===== config.mk =====
export PLATFORM = ihp-sg13g2
export DESIGN_NAME = shifter_arbiter
export DESIGN_NICKNAME = d
export VERILOG_FILES = /design/src/rtl/fma_pkg.sv /design/src/rtl/align_lane.sv /design/src/rtl/shifter_arbiter.sv
export SDC_FILE = /design/constraint.sdc
export NUM_CORES = 1
export LEC_CHECK = 0
export BUFFER_PORTS_ARGS = -buffer_cell sg13g2_buf_1
export CORE_AREA = 18 18 346 349
export CTS_BUF_LIST = sg13g2_buf_4 sg13g2_buf_8
export CTS_CLUSTER_SIZE = 5
export DETAILED_ROUTE_END_ITERATION = 7
export DIE_AREA = 0 0 364 367
export GPL_TIMING_DRIVEN = 0
export HOLD_SLACK_MARGIN = 0.02
export PLACE_DENSITY = 0.65
export SKIP_CTS_REPAIR_TIMING = 1
export SLEW_MARGIN = 0
export SYNTH_ARGS = -nofsm -noshare
export SYNTH_HDL_FRONTEND = slang
export SYNTH_SLANG_ARGS = --single-unit

===== constraint.sdc =====
create_clock -name clk -period 3.5 [get_ports clk]
set_input_delay 0.35 -clock clk [delete_from_list [all_inputs] [get_ports clk]]
set_output_delay 0.35 -clock clk [all_outputs]
set_load 0.02 [all_outputs]

===== src/rtl/fma_pkg.sv =====
// Shared parameters and types for the shared product-alignment lane.
package fma_pkg;

    localparam int SIG_WIDTH   = 23;
    localparam int SHAMT_WIDTH = 6;
    localparam int NUM_REQ     = 9;

    // Product width: two full significands including the hidden bit.
    localparam int PW = 2 * (SIG_WIDTH + 1);
    // Tag width: enough bits to name every requester.
    localparam int TW = $clog2(NUM_REQ);

    // One granted request as held in stage 1.
    typedef struct packed {
        logic [PW-1:0]          s;
        logic [PW-1:0]          c;
        logic [SHAMT_WIDTH-1:0] shamt;
        logic                   sign;
        logic [TW-1:0]          tag;
    } lane_req_t;

    // Round-robin successor of a granted index, wrapping after the last requester.
    function automatic logic [TW-1:0] next_ptr(input logic [TW-1:0] g);
        if (g == TW'(NUM_REQ - 1)) begin
            return '0;
        end else begin
            return g + TW'(1);
        end
    endfunction

endpackage


===== src/rtl/align_lane.sv =====
// Combinational product alignment: logical right shift of the sum and carry
// words, then invert (sum) / two's-complement (carry) for negative products.
// The extra LSB of the carry word injects the +1 that completes the sum's
// one's complement, so s + c stays the negated aligned product.
module align_lane
    import fma_pkg::*;
(
    input  logic [PW-1:0]          s,
    input  logic [PW-1:0]          c,
    input  logic [SHAMT_WIDTH-1:0] shamt,
    input  logic                   sign,
    output logic [PW:0]            res_s,
    output logic [PW:0]            res_c
);

    logic [PW-1:0] sb;
    logic [PW-2:0] cb_lo;
    logic [PW-2:0] cb_neg;

    // Shift both words; amounts at or beyond the product width flush to zero.
    always_comb begin
        sb    = '0;
        cb_lo = '0;
        if (shamt >= SHAMT_WIDTH'(PW)) begin
            sb    = '0;
            cb_lo = '0;
        end else begin
            sb    = s >> shamt;
            cb_lo = (PW-1)'(c >> shamt);
        end
    end

    // Sign adjustment; only the low PW-1 carry bits survive into the result,
    // and the low bits of a negation depend only on the low input bits.
    always_comb begin
        cb_neg = ~cb_lo + (PW-1)'(1);
        res_s  = {sign, sign ? ~sb : sb};
        res_c  = {sign & (|cb_lo), sign ? cb_neg : cb_lo, sign};
    end

endmodule


===== src/rtl/shifter_arbiter.sv =====
// Round-robin arbiter in front of a single two-stage elastic alignment lane
// shared by all FMA product requesters. Results carry the requester index
// and a batch marker on every NUM_REQ-th result.
module shifter_arbiter
    import fma_pkg::*;
(
    input  logic                          clk,
    input  logic                          rst,
    input  logic [NUM_REQ-1:0]            req_valid,
    output logic [NUM_REQ-1:0]            req_ready,
    input  logic [NUM_REQ*PW-1:0]         req_s,
    input  logic [NUM_REQ*PW-1:0]         req_c,
    input  logic [NUM_REQ*SHAMT_WIDTH-1:0] req_shamt,
    input  logic [NUM_REQ-1:0]            req_sign,
    output logic                          out_valid,
    input  logic                          out_ready,
    output logic [TW-1:0]                 out_tag,
    output logic [PW:0]                   out_s,
    output logic [PW:0]                   out_c,
    output logic                          out_last
);

    logic [TW-1:0] ptr;
    logic [TW-1:0] bcnt;
    logic          s1_valid;
    lane_req_t     s1;

    logic          s2_load;
    logic          s1_accept;
    logic          gnt_any;
    logic [TW-1:0] gnt_idx;
    logic [TW:0]   cand;
    logic          xfer_in;
    lane_req_t     gnt_req;
    logic [PW:0]   lane_s;
    logic [PW:0]   lane_c;

    // Stage 2 takes a new value when it is empty or being drained this cycle;
    // stage 1 may take a new grant when it is empty or moving into stage 2.
    assign s2_load   = !out_valid || out_ready;
    assign s1_accept = !s1_valid || s2_load;
    assign xfer_in   = gnt_any && s1_accept && !rst;
    assign out_last  = out_valid && (bcnt == TW'(NUM_REQ - 1));

    // Find the first valid requester at or after ptr, wrapping around.
    always_comb begin
        gnt_any = 1'b0;
        gnt_idx = '0;
        cand    = '0;
        for (int k = 0; k < NUM_REQ; k++) begin
            cand = {1'b0, ptr} + (TW+1)'(k);
            if (cand >= (TW+1)'(NUM_REQ)) begin
                cand = cand - (TW+1)'(NUM_REQ);
            end else begin
                cand = cand;
            end
            if (!gnt_any && req_valid[cand[TW-1:0]]) begin
                gnt_any = 1'b1;
                gnt_idx = cand[TW-1:0];
            end else begin
                gnt_any = gnt_any;
            end
        end
    end

    // Ready goes only to the winner, and only when stage 1 can take it.
    always_comb begin
        req_ready = '0;
        if (xfer_in) begin
            req_ready[gnt_idx] = 1'b1;
        end else begin
            req_ready = '0;
        end
    end

    // Select the winner's operands out of the packed request buses.
    always_comb begin
        gnt_req.s     = req_s[gnt_idx*PW +: PW];
        gnt_req.c     = req_c[gnt_idx*PW +: PW];
        gnt_req.shamt = req_shamt[gnt_idx*SHAMT_WIDTH +: SHAMT_WIDTH];
        gnt_req.sign  = req_sign[gnt_idx];
        gnt_req.tag   = gnt_idx;
    end

    // Round-robin pointer moves past the index that just transferred.
    always_ff @(posedge clk) begin
        if (rst) begin
            ptr <= '0;
        end else if (xfer_in) begin
            ptr <= next_ptr(gnt_idx);
        end else begin
            ptr <= ptr;
        end
    end

    // Stage 1: capture the granted request.
    always_ff @(posedge clk) begin
        if (rst) begin
            s1_valid <= 1'b0;
            s1       <= '0;
        end else if (s1_accept) begin
            s1_valid <= xfer_in;
            if (xfer_in) begin
                s1 <= gnt_req;
            end else begin
                s1 <= s1;
            end
        end else begin
            s1_valid <= s1_valid;
            s1       <= s1;
        end
    end

    align_lane u_lane (
        .s     (s1.s),
        .c     (s1.c),
        .shamt (s1.shamt),
        .sign  (s1.sign),
        .res_s (lane_s),
        .res_c (lane_c)
    );

    // Stage 2: register the aligned result; hold it while stalled downstream.
    always_ff @(posedge clk) begin
        if (rst) begin
            out_valid <= 1'b0;
            out_tag   <= '0;
            out_s     <= '0;
            out_c     <= '0;
        end else if (s2_load) begin
            out_valid <= s1_valid;
            if (s1_valid) begin
                out_tag <= s1.tag;
                out_s   <= lane_s;
                out_c   <= lane_c;
            end else begin
                out_tag <= out_tag;
                out_s   <= out_s;
                out_c   <= out_c;
            end
        end else begin
            out_valid <= out_valid;
            out_tag   <= out_tag;
            out_s     <= out_s;
            out_c     <= out_c;
        end
    end

    // Batch counter: counts delivered results, wrapping every NUM_REQ.
    always_ff @(posedge clk) begin
        if (rst) begin
            bcnt <= '0;
        end else if (out_valid && out_ready) begin
            if (bcnt == TW'(NUM_REQ - 1)) begin
                bcnt <= '0;
            end else begin
                bcnt <= bcnt + TW'(1);
            end
        end else begin
            bcnt <= bcnt;
        end
    end

endmodule


==> metrics.md, run 1 <==
| Metric | Value |
|---|---|
| Status | finished clean |
| Htree depth | 3 |
| Clock Skew | 0.0308 ns |
| Fillers | about 6.3k |
| Worst path max stage delay | 0.20 ns |
| Drt drc | 0 |
| Count of cell types in the netlist | 41 |
| Share of cells above drive strength 1 | 9.30% |
| GRT Util Overall | 20.1% |
| Max Cap Violations | 0 |
| Syn_area_per_cell | roughly 16 sq um |
| Max-slew headroom | 77.5% |
| RePlAce Congestion | 0.707 |
| Routed wire length | 217000 um |
| Critical Path Most Common Cell | buf_2 |
| Final setup violation count | 0 |
| Critical path capture point type | output pin |
| Area leader, netlist | dfrbpq_1 |
| Crit share post-route | between 90% and 100% |
| Max Clk Rate | 293 MHz |
| Max-fanout violation count | 0 |
| CP arrival | slightly above 3 ns |
| Routed len/inst | 48.2 um |
| Clock transition at path regs | 0.03 ns |
| I/O pins | 1052 |
| Yosys reg bits | around 220 |
| Post-route ant nets | 0 |
| Rows | a little under 90 |
| Fin nets | 5431 |
| Setup_tns | 0 ns |
| TritonCTS Buffers | 53 |
| Mapped cell area | 0.0453 sq mm |
| Post-synthesis sequential area ratio | 23.6% |
| Synth Warn # | 1 |
| Post-DP HPWL | 192000 um |
| CTS sink count | 218 |
| Final min period | 3.42 ns |
| Chip Width | 364 um |
| CTS tree | done |
| Buffers added on ports | 1042 |
| CP max FO | 8 |
| Global-route wire length before repair | 284000 um |
| DRT iter0 DRCs | roughly 3.3k |
| Antenna violations before repair | 8 |
| Starting density of the core | 42.1% |
| Avg Vias per Cell | 6.98 |
| Skew-Pair Late Insertion Delay | roughly 0.34 ns |
| Commonest register cell after synthesis | dfrbpq_1 |
| WHS | 0.231 ns |
| DR vias | roughly 31k |
| Kind of critical path | reg2out |
| Worst-Margin Slew | 0.564 ns |
| GRT overflow | 0 |
| Vias in the first global route | 30.2k |
| Core Area | around 0.11 sq mm |
| Synth Instances | about 2.9k |
| Largest cells by area after synthesis | dfrbpq_1, mux2_1, mux4_1, nand2_1, a22oi_1 |
| Critical Path RT | 3.15 ns |
| CP max-delay cell | a221oi_1 |
| Tap cell count | 0 |
| Fin. Hold Viols | 0 |
| Min-Delay Path Class | in2reg |
| Area growth from synthesis to layout | 31.2% |
| CP Cell Sequence | buf_8 -> buf_8 -> inv_1 -> buf_2 -> buf_2 -> o21ai_1 -> o21ai_1 -> a221oi_1 -> buf_2 -> or2_1 -> buf_2 -> nand4_1 -> buf_2 -> nor3_2 -> or4_1 -> buf_8 -> buf_8 -> buf_8 -> buf_2 -> buf_2 -> nand2_2 -> nor3_2 -> buf_8 |
| Clk root buf | buf_8 |
| DIE HEIGHT | 367 um |
| Slew Limit Fails | 0 |
| Clock Tree Buf Depth | 3 |
| Core Util, Final | a little under three fifths |
| Startpoint types | flip-flop |
| Synth top area share | 23.6% |
| Die area | between 0.1 and 0.15 sq mm |
| DRT Pass-1 Iters | 6 |
| Largest net degree at the start of global routing | 9 |
==> metrics by stage <==
| stage | worst slack [ns] | cells | cell area [sq um] |
|---|---|---|---|
| detailed placement | -1.35 | 4387 | 56300 |
| global route | -0.0882 | 4496 | 59400 |
| finish | 0.0841 | 4496 | 59400 |
| global placement | -0.168 | 4128 | 54400 |
| CTS | -1.45 | 4445 | 57600 |
| floorplan | 0.895 | 3086 | 46800 |
==> final cells by class <==
class	instances	area (sq um)	share of cell area (%)
clock inverter	1	7.26	0.0122
inverter	34	209	0.351
timing repair buffer	1357	10700	18.1
multi-input combinational	2213	30600	51.5
tie	218	1580	2.66
clock buffer	57	1340	2.26
antenna	1	5.44	0.00916
buffer	397	4260	7.17
sequential	218	10700	18.0
==> Yosys cell counts (78+ instances only) <==
cell	instances
buf_1	215
a21oi_1	131
nand2_1	369
xnor2_1	78
nor2_1	162
dfrbpq_1	218
buf_2	117
a22oi_1	196
mux4_1	191
nand3_1	93
o21ai_1	117
mux2_1	429
==> sequential cells by signal, indices dropped and copies added, names as in the netlist <==
signal,flops
out_s,48
out_tag,4
s1_valid,1
out_valid,1
out_c,49
ptr,4
s1,107
bcnt,4
==> kinds of logic after synthesis <==
group	share of synthesized area [%]
flip-flops	23.6
buffers and inverters	9.24
multiplexers	33.4
AND/OR/NAND/NOR	17.1
AO/OA/AOI/OAI	13.7
other	0.0160
XOR/XNOR	3.05
==> critical path, delay by kind of cell, from the launching register on <==
| family | cells | cell delay, ns |
|---|---|---|
| AO/OA/AOI/OAI | 3 | 0.43 |
| AND/OR/NAND/NOR | 6 | 0.68 |
| buffers and inverters | 14 | 1.40 |
| flip-flops | 1 | 0.19 |
==> path summary, 6_finish.rpt <==
path	cells past startpoint	from	endpoint	slack [ns]
worst max register to register	24	ptr[1]	s1[74]	0.09
worst max-delay path	23	ptr[0]	req_ready[2]	0.08
worst min register to register	2	out_c[17]	out_c[17]	0.28
worst min-delay path	3	req_c[414]	s1[41]	0.23
==> per-layer routing <==
| metal | routed length, um | GRT usage (%) | share of wire [%] |
|---|---|---|---|
| Metal5 | 2540 | 0.459 | 1.2 |
| Metal4 | 22500 | 3.32 | 10 |
| Metal3 | 101000 | 33.9 | 47 |
| Metal2 | 90600 | 44.1 | 42 |
==> layout by cell type (no fill, tap or decap), drive strengths merged, types with 23 or more instances in the layout <==
cell type,instances
buf,1811
mux2,431
nand2,369
tiehi,218
dfrbpq,218
a22oi,196
mux4,191
nor2,165
a21oi,133
o21ai,117
nand3,93
xnor2,78
nor3,78
a221oi,69
a21o,62
and2,61
inv,35
nand2b,23
Power of run 1 is left out: the tool's default activity adds up to more than one toggle a clock period on the data nets, which glitch-free logic cannot reach.
==> inputs of run 2 (changes only) <==
--- a/config.mk
+++ b/config.mk
@@ -6,14 +6,15 @@
 export NUM_CORES = 1
 export LEC_CHECK = 0
 export BUFFER_PORTS_ARGS = -buffer_cell sg13g2_buf_1
-export CORE_AREA = 18 18 346 349
+export CORE_MARGIN = 24
+export CORE_UTILIZATION = 45
 export CTS_BUF_LIST = sg13g2_buf_4 sg13g2_buf_8
 export CTS_CLUSTER_SIZE = 5
 export DETAILED_ROUTE_END_ITERATION = 7
-export DIE_AREA = 0 0 364 367
 export GPL_TIMING_DRIVEN = 0
 export HOLD_SLACK_MARGIN = 0.02
-export PLACE_DENSITY = 0.65
+export MAX_ROUTING_LAYER = Metal4
+export PLACE_DENSITY = 0.69
 export SKIP_CTS_REPAIR_TIMING = 1
 export SLEW_MARGIN = 0
 export SYNTH_ARGS = -nofsm -noshare
==> metrics.md, run 2 (synthesized netlist as in run 1, its figures left out) <==
| Metric | Value |
|---|---|
| Skew-Pair Late Insertion Delay | 0.33 ns (was 0.34 ns) |
| Wire length on Metal2 | 94400 um (was 90600 um) |
| Buffers added on ports | 1042 (unchanged) |
| Kind of critical path | reg2out (unchanged) |
| Global-route wire length before repair | 290000 um (was 284000 um) |
| Crit share post-route | 98.2% (was 97.6%) |
| Routed wire length | 220000 um (was 217000 um) |
| CTS tree | done (unchanged) |
| Die area | 0.133 sq mm (was 0.134 sq mm) |
| Metal4 Wirelength | 20900 um (was 22500 um) |
| Share of cells above drive strength 1 | 9.03% (was 9.30%) |
| Min-Delay Path Class | in2reg (unchanged) |
| Clock Tree Buf Depth | 3 (unchanged) |
| Final min period | 3.44 ns (was 3.42 ns) |
| Hold path endpoint | s1[44] (was s1[41]) |
| Worst-Margin Slew | 0.548 ns (was 0.564 ns) |
| DRT Pass-1 Iters | 8 (was 6) |
| Post-route ant nets | 0 (unchanged) |
| Fin nets | 5431 (unchanged) |
| Post-DP HPWL | 195000 um (was 192000 um) |
| Final setup violation count | 0 (unchanged) |
| Top sig layer | Metal4 (was Metal5) |
| Critical path capture point type | output pin (unchanged) |
| Unrepaired setup endpoints after global routing | yes |
| CP arrival | 3.09 ns (was 3.07 ns) |
| Slew Limit Fails | 0 (unchanged) |
| Max-slew headroom | 78.1% (was 77.5%) |
| TritonCTS Buffers | 53 (unchanged) |
| Fin. Hold Viols | 0 (unchanged) |
| RePlAce Congestion | 0.940 (was 0.707) |
| Routed len/inst | 48.9 um (was 48.2 um) |
| Startpoint types | flip-flop (unchanged) |
| Final cell count without fillers | 4507 (was 4496) |
| Worst R2R Start | ptr[3] (was ptr[1]) |
| Most frequent cells in the layout | buf_1, mux2_1, nand2_1 (unchanged) |
| CTS sink count | 218 (unchanged) |
| DIE HEIGHT | 365 um (was 367 um) |
| Tap cell count | 0 (unchanged) |
| Max-fanout violation count | 0 (unchanged) |
| Most flop-heavy register | s1 (unchanged) |
| Largest register FFs | 107 (unchanged) |
| DRT iter0 DRCs | 3235 (was 3260) |
| Core Area | 0.0994 sq mm (was 0.108 sq mm) |
| Most common cell after layout, fill and taps aside | buf_1 (unchanged) |
| Cell Count Post-Placement | 4387 (unchanged) |
| Critical Path Most Common Cell | buf_8 (was buf_2) |
| Regs by FF count | s1: 107 flops, out_c: 49 flops, out_s: 48 flops (unchanged) |
| I/O pins | 1052 (unchanged) |
| Avg Vias per Cell | 7.01 (was 6.98) |
| Status | finished clean (unchanged) |
| GRT Util Overall | 28.4% (was 20.1%) |
| Clock Skew | 0.0288 ns (was 0.0308 ns) |
| Chip Width | 365 um (was 364 um) |
| Antenna violations before repair | 12 (was 8) |
| R2R depth | 25 (was 24) |
| Metal3 wire len | 105000 um (was 101000 um) |
| Worst path max stage delay | 0.20 ns (about the same) |
| Largest net degree at the start of global routing | 9 (unchanged) |
| Rows | 83 (was 87) |
| Min-delay src | req_c[417] (was req_c[414]) |
| CP max-delay cell | nand3_1 (was a221oi_1) |
| Starting density of the core | 45.5% (was 42.1%) |
| Clk root buf | buf_8 (unchanged) |
| DR vias | 31.6k (was 31.4k) |
| Vias in the first global route | 30.5k (was 30.2k) |
| Area growth from synthesis to layout | 30.9% (was 31.2%) |
| Max Clk Rate | 291 MHz (was 293 MHz) |
| Clock transition at path regs | 0.03 ns (about the same) |
| Fillers | 5456 (was 6263) |
| FF-to-FF End | s1[59] (was s1[74]) |
| Max Cap Violations | 0 (unchanged) |
| Critical Path RT | 3.15 ns (about the same) |
| Htree depth | 3 (unchanged) |
| Drt drc | 0 (unchanged) |
| CP Cell Sequence | buf_8 -> buf_8 -> buf_8 -> buf_8 -> buf_8 -> buf_4 -> buf_8 -> nand2b_1 -> a22oi_1 -> or2_1 -> a22oi_1 -> a221oi_1 -> and3_2 -> a21oi_2 -> nand3_1 -> nor4_2 -> buf_2 -> buf_8 -> and2_1 -> buf_4 -> buf_8 -> and2_2 -> buf_8 (was buf_8 -> buf_8 -> inv_1 -> buf_2 -> buf_2 -> o21ai_1 -> o21ai_1 -> a221oi_1 -> buf_2 -> or2_1 -> buf_2 -> nand4_1 -> buf_2 -> nor3_2 -> or4_1 -> buf_8 -> buf_8 -> buf_8 -> buf_2 -> buf_2 -> nand2_2 -> nor3_2 -> buf_8) |
| Register-to-register setup slack | 0.10 ns (was 0.09 ns) |
| Min-Delay Path Depth | 3 (unchanged) |
| CP max FO | 8 (unchanged) |
| GRT overflow | 0 (unchanged) |
==> run 2: cell count changes in the layout (fill, tap and decap cells not counted), moves of 2 or more <==
cell,delta
buf_8,-13
antennanp,+11
buf_4,+7
buf_1,+6
dfrbpq_1,+2
dfrbpq_2,-2
nor2_1,+2
nor2_2,-2
==> run 2: through the flow <==
step | instance area, sq um | worst slack [ns] | util, % | hold slack [ns] | setup TNS [ns]
final | 59300 | 0.0637 | 59.6 | 0.231 | 0
after global routing | 59300 | -0.0575 | 59.6 | 0.190 | -0.351
after CTS | 57600 | -1.52 | 58.0 | 0.197 | -107.66
after detailed placement | 56300 | -1.42 | 56.6 | 0.277 | -101.84
after global placement | 54400 | -0.154 | 54.7 | 0.273 | -0.636
after floorplan | 46800 | 0.895 | - | 0.266 | 0
==> run 2: routing by layer <==
layer   GRT usage [%]  vias up
Metal1              -    14000
Metal2           46.9    15500
Metal3           34.9     2141
Metal4           1.58        0
Metal5              -        -
==> run 2: final cells by class <==
cell class	instances	area, sq um	share of cell area [%]
multi-input cells	2213	30600	51.6
repair buffers	1357	10600	17.9
clock buffers	57	1340	2.27
flip-flops and latches	218	10700	18.0
inverters	34	203	0.343
plain buffers	397	4220	7.12
diodes	12	65.3	0.110
tie cells	218	1580	2.67
clock inverters	1	7.26	0.0122
==> run 2: how the worst max path moves through the flow <==
| stage | endpoint | depth (start not counted) | start |
|---|---|---|---|
| 2_1_floorplan | out_c[42] | 19 | s1[5] |
| 3_3_place_gp | s1[54] | 17 | req_valid[5] |
| 3_5_place_dp | s1[57] | 25 | ptr[3] |
| 4_1_cts | req_ready[2] | 25 | ptr[3] |
| 5_1_grt | req_ready[8] | 18 | ptr[0] |
| 6_report | req_ready[1] | 23 | ptr[3] |
==> run 2: critical path: cells and delay by family (launching register included) <==
| kind | cells | cell delay [ns] |
|---|---|---|
| AO/OA/AOI/OAI | 4 | 0.56 |
| buffers and inverters | 12 | 1.13 |
| AND/OR/NAND/NOR | 7 | 0.89 |
| flip-flops | 1 | 0.19 |
Power of run 2 is left out for the same reason.
==> inputs of run 3 (changes only) <==
--- a/config.mk
+++ b/config.mk
@@ -5,12 +5,13 @@
 export SDC_FILE = /design/constraint.sdc
 export NUM_CORES = 1
 export LEC_CHECK = 0
+export ABC_AREA = 1
 export BUFFER_PORTS_ARGS = -buffer_cell sg13g2_buf_1
-export CORE_MARGIN = 24
-export CORE_UTILIZATION = 45
+export CORE_AREA = 24 24 339 342
 export CTS_BUF_LIST = sg13g2_buf_4 sg13g2_buf_8
 export CTS_CLUSTER_SIZE = 5
 export DETAILED_ROUTE_END_ITERATION = 7
+export DIE_AREA = 0 0 363 366
 export GPL_TIMING_DRIVEN = 0
 export HOLD_SLACK_MARGIN = 0.02
 export MAX_ROUTING_LAYER = Metal4
==> metrics.md, run 3 <==
| Metric | Value |
|---|---|
| Status | complete, but fails checks (was finished clean) |
| Failing checks | fanout limit, setup timing |
| Min-Delay Path Class | in2reg (unchanged) |
| Post-route ant nets | 0 (unchanged) |
| Top post-synthesis cells by count | nand2_1, a21oi_1, nor2_1 (was mux2_1, nand2_1, dfrbpq_1) |
| Max Clk Rate | 264 MHz (was 291 MHz) |
| DRT Pass-1 Iters | 5 (was 8) |
| Chip Width | 363 um (was 365 um) |
| Critical Path Most Common Cell | buf_16 (was buf_8) |
| RePlAce Congestion | 0.972 (was 0.940) |
| Starting density of the core | 44.9% (was 45.5%) |
| Final setup violation count | 100 (was 0) |
| Worst Path Buf+Inv | 20 (was 12) |
| Most flop-heavy register | s1 (unchanged) |
| I/O pins | 1052 (unchanged) |
| GRT Metal2 Usage | 47.4% (was 46.9%) |
| Slew Limit Fails | 0 (unchanged) |
| Most frequent cells in the layout | buf_1, nand2_1, a21oi_1 (was buf_1, mux2_1, nand2_1) |
| Area leader, netlist | dfrbpq_1 (unchanged) |
| Setup_tns | -12.67 ns (was 0 ns) |
| Metal4 Resource Use GR | 4.90% (was 1.58%) |
| Crit share post-route | 108% (was 98.2%) |
| Placement Setup Slack | -1.73 ns (was -1.42 ns) |
| Max-fanout violation count | 1 (was 0) |
| Yosys reg bits | 218 (unchanged) |
| TritonCTS Buffers | 53 (unchanged) |
| Critical Path RT | 3.70 ns (was 3.15 ns) |
| Cell Count Post-Placement | 5638 (was 4387) |
| Antenna violations before repair | 50 (was 12) |
| Tap cell count | 0 (unchanged) |
| CP arrival | 3.99 ns (was 3.09 ns) |
| Clk root buf | buf_8 (unchanged) |
| Die area | 0.133 sq mm (about the same) |
| GRT Util Overall | 31.6% (was 28.4%) |
| Post-DP HPWL | 217000 um (was 195000 um) |
| Metal3 Usage GRT | 40.2% (was 34.9%) |
| Commonest register cell after synthesis | dfrbpq_1 (unchanged) |
| Fin nets | 6730 (was 5431) |
| Fin. Hold Viols | 0 (unchanged) |
| Metal3 wire len | 120000 um (was 105000 um) |
| Routed len/inst | 42.6 um (was 48.9 um) |
| Most used routing layer | Metal2 (unchanged) |
| Drt drc | 0 (unchanged) |
| Clock Tree Buf Depth | 3 (unchanged) |
| Share of cells above drive strength 1 | 11.4% (was 9.03%) |
| Buffers added on ports | 1043 (was 1042) |
| Final min period | 3.79 ns (was 3.44 ns) |
| Clock Skew | 0.0209 ns (was 0.0288 ns) |
| Vias in the first global route | 35.5k (was 30.5k) |
| Unrepaired setup endpoints after global routing | yes (unchanged) |
| Synth top area share | 24.1% (was 23.6%) |
| Max-slew headroom | 83.2% (was 78.1%) |
| DIE HEIGHT | 366 um (was 365 um) |
| Most common cell after layout, fill and taps aside | buf_1 (unchanged) |
| Largest register FFs | 107 (unchanged) |
| GRT overflow | 0 (unchanged) |
| Largest delay share family, worst path | buffers and inverters (unchanged) |
| Post-synthesis sequential area ratio | 24.1% (was 23.6%) |
| Max Cap Violations | 0 (unchanged) |
| Worst path max stage delay | 0.24 ns (was 0.20 ns) |
| CP max FO | 8 (unchanged) |
| Core Area | 0.0988 sq mm (was 0.0994 sq mm) |
| Rows | 83 (unchanged) |
| Setup ws final | -0.286 ns (was 0.0637 ns) |
| Synth Instances | 4070 (was 2869) |
| Kind of critical path | reg2reg (was reg2out) |
| Mapped cell area | 0.0444 sq mm (was 0.0453 sq mm) |
| Count of cell types in the netlist | 37 (was 41) |
| Global-route wire length before repair | 320000 um (was 290000 um) |
| Regs by FF count | s1: 107 flops, out_c: 49 flops, out_s: 48 flops (unchanged) |
| Design Area, Final | 0.0624 sq mm (was 0.0593 sq mm) |
| Worst-Margin Slew | 0.420 ns (was 0.548 ns) |
| Startpoint types | flip-flop (unchanged) |
| Critical path capture point type | flip-flop (was output pin) |
| Metal4 Wirelength | 32900 um (was 20900 um) |
| DRT iter0 DRCs | 4723 (was 3235) |
| Largest cells by area after synthesis | dfrbpq_1, nand2_1, a21oi_1, a22oi_1, nor2_1 (was dfrbpq_1, mux2_1, mux4_1, nand2_1, a22oi_1) |
| CTS sink count | 218 (unchanged) |
| Wire length on Metal2 | 95500 um (was 94400 um) |
| Largest net degree at the start of global routing | 9 (unchanged) |
| Skew-Pair Late Insertion Delay | 0.33 ns (about the same) |
| CP max-delay cell | a22oi_1 (was nand3_1) |
| Htree depth | 3 (unchanged) |
| Routed wire length | 249000 um (was 220000 um) |
| Area growth from synthesis to layout | 40.5% (was 30.9%) |
| DR vias | 38.7k (was 31.6k) |
| Most common cell in the netlist | nand2_1 (was mux2_1) |
| Clock transition at path regs | 0.03 ns (about the same) |
| Avg Vias per Cell | 6.63 (was 7.01) |
| Placed Area | 0.0558 sq mm (was 0.0563 sq mm) |
| CTS tree | done (unchanged) |
| Final cell count without fillers | 5842 (was 4507) |
| Synth Warn # | 1 (unchanged) |
| Syn_area_per_cell | 10.9 sq um (was 15.8 sq um) |
-- run 3: changes by cell type after synthesis, sizes merged, moves of 66 or more --
cell    delta
mux2     -384
o21ai     +81
mux4     -191
a22oi     +83
a21oi    +430
nand2    +874
nor2     +215
nand3    +200
nand2b    +66
nor2b     +97
inv      +135
-- run 3: layout make-up --
| class | count | area [sq um] |
|---|---|---|
| buffer | 341 | 4620 |
| inverter | 169 | 1000 |
| timing repair buffer | 1455 | 13300 |
| tie | 218 | 1580 |
| multi-input combinational | 3335 | 29600 |
| clock buffer | 57 | 1340 |
| clock inverter | 1 | 7.26 |
| sequential | 218 | 10700 |
| fill | 5840 | 36400 |
| antenna | 48 | 261 |
-- run 3: worst min-delay path, delay by kind of cell --
| family | cells | cell delay (ns) |
|---|---|---|
| AO/OA/AOI/OAI | 1 | 0.07 |
| buffers and inverters | 1 | 0.06 |
| AND/OR/NAND/NOR | 1 | 0.09 |
-- run 3: final timing paths --
path	start	slack [ns]	to	cells after the start
worst max-delay path	ptr[1]	-0.29	s1[56]	40
worst min-delay path	out_ready	0.28	out_valid	3
worst max register to register	ptr[1]	-0.29	s1[56]	40
worst min register to register	out_tag[3]	0.29	out_tag[3]	2
-- run 3: per-stage QoR --
step	util, %	hold WS (ns)
2_1_floorplan	-	0.275
3_3_place_gp	54.2	0.275
3_5_place_dp	56.5	0.283
4_1_cts	57.8	0.249
5_1_grt	63.1	0.280
6_report	63.2	0.285
-- run 3: logic make-up (layout without fill, tap and decap cells) --
family | after synthesis | count (layout) | synth area share, %
compound gates | 1053 | 1053 | 22.8
other cells | 1 | 266 | 0.0164
flops | 218 | 218 | 24.1
simple gates | 2194 | 2194 | 38.8
xor+xnor | 41 | 41 | 1.34
mux | 47 | 47 | 1.92
buf+inv | 516 | 2023 | 11.1
-- run 3: per-layer routing --
metal,share of wire [%],up-vias
Metal1,-,17100
Metal3,48,3136
Metal5,0,-
Metal2,38,18500
Metal4,13,0
Power of run 3 is left out for the same reason.
